$ cat src/rtl/systolic_seq_pkg.sv
// Shared types and sizing helpers for the systolic array tile sequencer.
// Used by systolic_array_sequencer and systolic_skew_decoder.
package systolic_seq_pkg;

   typedef enum logic [2:0] {
      ST_IDLE,
      ST_CLEAR,
      ST_FEED,
      ST_DRAIN,
      ST_DONE
   } seq_state_e;

   // Final drain step for a tile of inner dimension k.
   function automatic longint s_end(longint k, int rows, int cols, int node_lat);
      return k + longint'(rows) + longint'(cols) - 64'sd3 + longint'(node_lat);
   endfunction

   // Step at which the last operand pair enters the array edge.
   function automatic longint feed_end(longint k, int rows, int cols);
      return k + longint'((rows > cols) ? rows : cols) - 64'sd2;
   endfunction

   // Step counter width that holds s_end at the largest K without wrapping.
   function automatic int step_width(int k_w, int rows, int cols, int node_lat);
      longint worst;
      worst = s_end((64'sd1 <<< k_w) - 64'sd1, rows, cols, node_lat);
      return $clog2(worst + 64'sd1);
   endfunction

endpackage

$ cat src/rtl/systolic_array_sequencer_skew_decoder.sv
// Combinational diagonal-skew decode: lane i is valid while
// i <= step < i + k, gated by enable.
module systolic_skew_decoder
   import systolic_seq_pkg::*;
#(
   parameter int LANES  = 4,
   parameter int STEP_W = 8,
   parameter int K_W    = 8
) (
   input  logic [STEP_W-1:0] step,
   input  logic [K_W-1:0]    k,
   input  logic              enable,
   output logic [LANES-1:0]  valids
);

   localparam int W = STEP_W + 1;

   logic [W-1:0] step_x;
   logic [W-1:0] k_x;

   assign step_x = {1'b0, step};
   assign k_x    = W'(k);

   always_comb begin
      valids = '0;
      for (int i = 0; i < LANES; i++) begin
         valids[i] = enable && (step_x >= W'(i)) && (step_x < (W'(i) + k_x));
      end
   end

endmodule

$ cat src/rtl/systolic_array_sequencer.sv
// Tile sequencer for one systolic MAC array: CLEAR, skewed FEED, DRAIN, DONE.
// Optional SEQ_CYCLE_CNT_EN adds Last_Cycles (accept-to-Done cycle count).
module systolic_array_sequencer
   import systolic_seq_pkg::*;
#(
   parameter int  ROWS         = 64,
   parameter int  COLUMNS      = 64,
   parameter int  K_W          = 16,
   parameter int  NODE_LATENCY = 1,
   localparam int STEP_W       = step_width(K_W, ROWS, COLUMNS, NODE_LATENCY)
) (
   input  logic               Clock,
   input  logic               Reset,
   input  logic               Start,
   output logic               Start_Ready,
   input  logic [K_W-1:0]     K_Len,
   output logic [STEP_W-1:0]  Step,
   output logic [COLUMNS-1:0] Act_Valids,
   output logic [ROWS-1:0]    Weight_Valids,
   output logic [ROWS-1:0]    Clear_Row,
   output logic [COLUMNS-1:0] Clear_Column,
   output logic               Busy,
   output logic               Done
`ifdef SEQ_CYCLE_CNT_EN
   ,output logic [31:0]       Last_Cycles
`endif
);

   localparam int W = STEP_W + 1;
   // Biases let both end tests be done as unsigned sums without negative offsets.
   localparam int FEED_BIAS = int'(feed_end(64'sd0, ROWS, COLUMNS)) + 2;
   localparam int S_BIAS    = int'(s_end(64'sd0, ROWS, COLUMNS, NODE_LATENCY)) + 3;

   seq_state_e        state;
   seq_state_e        state_nx;
   logic [K_W-1:0]    k_q;
   logic [STEP_W-1:0] step_q;
   logic [STEP_W-1:0] step_nx;
   logic              accept;
   logic              feed_last;
   logic              drain_last;
   logic              clear_all;
   logic              feed_en;
   logic [W-1:0]      step_ext;
   logic [W-1:0]      k_ext;

   assign accept     = Start && (state == ST_IDLE);
   assign step_ext   = {1'b0, step_q};
   assign k_ext      = W'(k_q);
   assign feed_last  = (step_ext + W'(2)) == (k_ext + W'(FEED_BIAS));
   assign drain_last = (step_ext + W'(3)) == (k_ext + W'(S_BIAS));

   always_ff @(posedge Clock or negedge Reset) begin
      if (!Reset) begin
         state <= ST_IDLE;
      end else begin
         state <= state_nx;
      end
   end

   always_comb begin
      state_nx = state;
      case (state)
         ST_IDLE:  if (accept) state_nx = ST_CLEAR;
         ST_CLEAR: state_nx = (k_q == '0) ? ST_DONE : ST_FEED;
         ST_FEED: begin
            if (drain_last)     state_nx = ST_DONE;
            else if (feed_last) state_nx = ST_DRAIN;
         end
         ST_DRAIN: if (drain_last) state_nx = ST_DONE;
         ST_DONE:  state_nx = ST_IDLE;
         default:  state_nx = ST_IDLE;
      endcase
   end

   always_comb begin
      Start_Ready = (state == ST_IDLE);
      Busy        = (state != ST_IDLE);
      Done        = (state == ST_DONE);
      clear_all   = (state == ST_CLEAR);
      feed_en     = (state == ST_FEED);
   end

   // Step holds its final value through DONE, then returns to zero.
   always_comb begin
      step_nx = '0;
      case (state)
         ST_FEED, ST_DRAIN: step_nx = (state_nx == ST_DONE) ? step_q : step_q + STEP_W'(1);
         ST_DONE:           step_nx = '0;
         default:           step_nx = '0;
      endcase
   end

   always_ff @(posedge Clock or negedge Reset) begin
      if (!Reset) begin
         step_q <= '0;
         k_q    <= '0;
      end else begin
         step_q <= step_nx;
         if (accept) k_q <= K_Len;
      end
   end

   assign Step         = step_q;
   assign Clear_Row    = {ROWS{clear_all}};
   assign Clear_Column = {COLUMNS{clear_all}};

   systolic_skew_decoder #(
      .LANES  (COLUMNS),
      .STEP_W (STEP_W),
      .K_W    (K_W)
   ) u_col_dec (
      .step   (step_q),
      .k      (k_q),
      .enable (feed_en),
      .valids (Act_Valids)
   );

   systolic_skew_decoder #(
      .LANES  (ROWS),
      .STEP_W (STEP_W),
      .K_W    (K_W)
   ) u_row_dec (
      .step   (step_q),
      .k      (k_q),
      .enable (feed_en),
      .valids (Weight_Valids)
   );

`ifdef SEQ_CYCLE_CNT_EN
   function automatic logic [31:0] sat_inc(input logic [31:0] v);
      return (v == '1) ? v : v + 32'd1;
   endfunction

   logic [31:0] cyc_q;

   // Value 2 on entering CLEAR accounts for the accept cycle and CLEAR itself.
   always_ff @(posedge Clock or negedge Reset) begin
      if (!Reset) begin
         cyc_q       <= '0;
         Last_Cycles <= '0;
      end else begin
         if (accept) cyc_q <= 32'd2;
         else        cyc_q <= sat_inc(cyc_q);
         if (state == ST_DONE) Last_Cycles <= cyc_q;
      end
   end
`endif

endmodule

$ cat config.mk
export PLATFORM = ihp-sg13g2
export DESIGN_NAME = systolic_array_sequencer
export DESIGN_NICKNAME = d
export VERILOG_FILES = /design/src/rtl/systolic_seq_pkg.sv /design/src/rtl/systolic_array_sequencer_skew_decoder.sv /design/src/rtl/systolic_array_sequencer.sv
export SDC_FILE = /design/constraint.sdc
export NUM_CORES = 2
export LEC_CHECK = 0
export CORE_UTILIZATION = 30
export CTS_BUF_LIST = sg13g2_buf_4 sg13g2_buf_8 sg13g2_buf_16
export DETAILED_ROUTE_END_ITERATION = 10
export DONT_BUFFER_PORTS = 1
export GPL_ROUTABILITY_DRIVEN = 1
export PLACE_DENSITY = 0.41
export SLEW_MARGIN = 20
export SYNTH_ARGS = -nofsm -noshare
export SYNTH_HDL_FRONTEND = slang
export SYNTH_HIERARCHICAL = 1
export SYNTH_SLANG_ARGS = --single-unit
$ cat constraint.sdc
create_clock -name Clock -period 4.5 [get_ports Clock]
set_input_delay 0.45 -clock Clock [delete_from_list [all_inputs] [get_ports Clock]]
set_output_delay 0.45 -clock Clock [all_outputs]
set_load 0.01 [all_outputs]
==> flow_summary.json <==
{
  "cap_violations": 0,
  "seq_area_um2": 1760,
  "grt_pass1_vias": 88200,
  "ant_nets": 0,
  "die_h_um": 648,
  "wl_um": 630000,
  "synth_nets": 12000,
  "worst_slack_ns": 0.00357,
  "required_ns": 4.05,
  "synth.ff_latch_count": 36,
  "ys_warn_count": 5,
  "rsz0062_at_grt": "yes",
  "clkLatencyLatePin_ns": 0.17,
  "dpl_worst_slack_ns": -0.0287,
  "rrSetupSlack_ns": 1.10,
  "outcome": "finished with violations",
  "chipWidth_um": 648,
  "crit_start": "k_q[3]$_DFFE_PN0P_",
  "core.rowCount": 161,
  "worst_pin_slew_ns": 0.839,
  "layout_commonest_cell": "buf_1",
  "worstPathArrival_ns": 4.05,
  "final_cells": 12300,
  "ys_types": 40,
  "drtIter0Drc": 13400,
  "min_period_ns": 4.50,
  "port_buffers": 0,
  "cts_buffers": 9,
  "cts_root_buffer": "buf_16",
  "initial_utilization": 0.302,
  "viasPerCell": 8.06,
  "powerDensity_nw_per_um2": 269,
  "grt_pass1_wl_um": 835000,
  "fin_util": 0.307,
  "r2r-end": "Step[9]$_DFFE_PN0P_",
  "reg2regPathDepth": 14,
  "multi_input_area_um2": 95000,
  "syn2layout_area_growth_pct": 1.64,
  "dpl.cell_count": 12300,
  "cts_tree": "built",
  "drive_gt1_frac": 0.0310,
  "hold_path_class": "in2async",
  "hold_viol": 0,
  "total_power_mw": 30.8,
  "violations": "fanout limit",
  "vias": 99100,
  "drc": 0,
  "path_clk_slew_ns": 0.02,
  "mostFrequentLayoutCells": "buf_1 (1777), o21ai_1 (1759), nor2_1 (1731), nand2_1 (1432), a21oi_1 (1171)",
  "dieArea_um2": 420000,
  "setup-violations-final": 0,
  "period_share": 0.999,
  "synth_area_um2": 113000,
  "crit-reg2reg-launch": "Step[5]$_DFFE_PN0P_",
  "slew_violations": 0,
  "antenna_found_initial": 5,
  "cts_htree_levels": 3,
  "max_freq_mhz": 222,
  "cts_buffer_depth": 2,
  "yosysSeqAreaShare": 0.0157,
  "taps": 0,
  "core_um2": 373000,
  "dp_hpwl_um": 539000,
  "cp-start-kind": "flip-flop",
  "p_leak_nw": 16200,
  "crit_end": "Act_Valids[47]",
  "io_pins": 295,
  "clkSinkCount": 36,
  "ir_worst_vdd_v": 0.0149,
  "final_nets": 12300,
  "avgSynthCellArea_um2": 9.44,
  "grt_max_degree": 37,
  "grtUsageTotal": 0.184,
  "place_congestion": 0.687,
  "dr.pass1.iters": 5,
  "critPathCaptureType": "output port",
  "path_max_fanout": 8,
  "relSlewSlack": 0.665,
  "netlist_instances": 11900,
  "fillCellCount": 27200,
  "critical_path_class": "reg2out",
  "drv_fanout": 1,
  "grt-ovfl-total": 0,
  "avgRoutedWirePerCell_um": 51.3,
  "skew_ns": 0.00720
}
==> flip-flops by register name (all words and copies together), names as in the netlist <==
register,count
Step,17
k_q,16
state,3
==> synthesized netlist by cell type <==
library cell / n / area (µm²)
o21ai_1: 1759 / 16000
nor2_1: 1738 / 12600
nand2_1: 1434 / 10400
a21oi_1: 1172 / 10600
buf_1: 1154 / 8380
xnor2_1: 749 / 10900
nand3_1: 463 / 4200
a22oi_1: 428 / 4640
buf_2: 404 / 3670
a221oi_1: 383 / 5560
nor3_1: 371 / 3370
a21o_1: 206 / 2620
or2_1: 206 / 1870
inv_1: 188 / 1020
and2_1: 170 / 1540
nand2b_1: 166 / 1510
nand4_1: 154 / 1680
nor4_1: 125 / 1360
buf_4: 115 / 1670
nor2b_1: 71 / 644
and3_1: 66 / 838
or3_1: 62 / 787
mux2_1: 50 / 907
or4_1: 45 / 653
nand3b_1: 43 / 546
buf_8: 42 / 991
dfrbpq_1: 36 / 1760
and4_1: 35 / 508
nor3_2: 18 / 294
xor2_1: 16 / 232
nor2_2: 13 / 142
a21oi_2: 9 / 131
nand2_2: 8 / 87.1
and3_2: 6 / 76.2
inv_2: 6 / 43.5
buf_16: 5 / 227
nor4_2: 5 / 109
nand2b_2: 4 / 58.1
nor2b_2: 4 / 50.8
inv_4: 3 / 32.7
==> what timing repair did <==
item                                    in CTS  in global routing
gates resized for setup                      3                 13
setup buffers                                0                 20
endpoints found under the hold margin        0                  0
hold buffers                                 0                  0
endpoints found under the setup margin       6                 25
pin swaps                                    0                 10
==> critical path, cell delays in order (launching register included) <==
cell and delay (ns):
dfrbpq_1 0.28, buf_2 0.18, buf_2 0.13, buf_1 0.20
buf_1 0.23, nor2_1 0.21, nor2_1 0.65, nor2_1 0.37
buf_1 0.26, nor2_1 0.24, nor2_1 0.08, o21ai_1 0.10
nand4_1 0.12, o21ai_1 0.25, o21ai_1 0.12, a22oi_1 0.09
nor3_1 0.07, nor2_1 0.16, buf_2 0.15
==> worst min path at each step <==
stage | slack [ns] | to | depth (start not counted) | startpoint
6_report | 0.39 | k_q[8]$_DFFE_PN0P_ | 0 | Reset
5_1_grt | 0.39 | k_q[8]$_DFFE_PN0P_ | 0 | Reset
2_1_floorplan | 0.33 | state[0]$_DFF_PN0_ | 2 | state[0]$_DFF_PN0_
3_3_place_gp | 0.39 | k_q[0]$_DFFE_PN0P_ | 1 | k_q[0]$_DFFE_PN0P_
4_1_cts | 0.39 | k_q[8]$_DFFE_PN0P_ | 0 | Reset
3_5_place_dp | 0.39 | k_q[0]$_DFFE_PN0P_ | 1 | k_q[0]$_DFFE_PN0P_
==> routing by layer <==
layer   global-route usage  wire length, µm
Metal2               0.351           219000
Metal3               0.329           302000
Metal4              0.0344            82600
Metal5              0.0208            26300
==> report_power, final <==
| group | internal [mW] | switching, mW |
|---|---|---|
| logic | 7.94 | 21.6 |
| registers | 0.570 | 0.216 |
| clock network | 0.293 | 0.125 |
| total | 8.80 | 22.0 |
==> metrics by stage <==
step / instance area, µm² / setup TNS [ns] / hold slack [ns]
6_report: 115000 / 0 / 0.389
2_1_floorplan: 113000 / 0 / 0.329
4_1_cts: 114000 / 0 / 0.388
3_3_place_gp: 114000 / -0.0112 / 0.387
5_1_grt: 115000 / -0.0100 / 0.387
3_5_place_dp: 114000 / -0.0287 / 0.386
==> area by class of cell <==
cell class              instances  share of cell area
diodes                          7            0.000333
clock buffers                   9             0.00356
clock inverters                 4            0.000190
inverters                     197             0.00966
multi-input cells            9979               0.829
flip-flops and latches         36              0.0154
repair buffers               2058               0.142
==> logic make-up after synthesis <==
group / share of synthesized area
buf+inv: 0.142
simple gates: 0.385
xor+xnor: 0.0985
compound gates: 0.351
flops: 0.0157
mux: 0.00805
No activity file was read; power rests on OpenSTA's default activity.
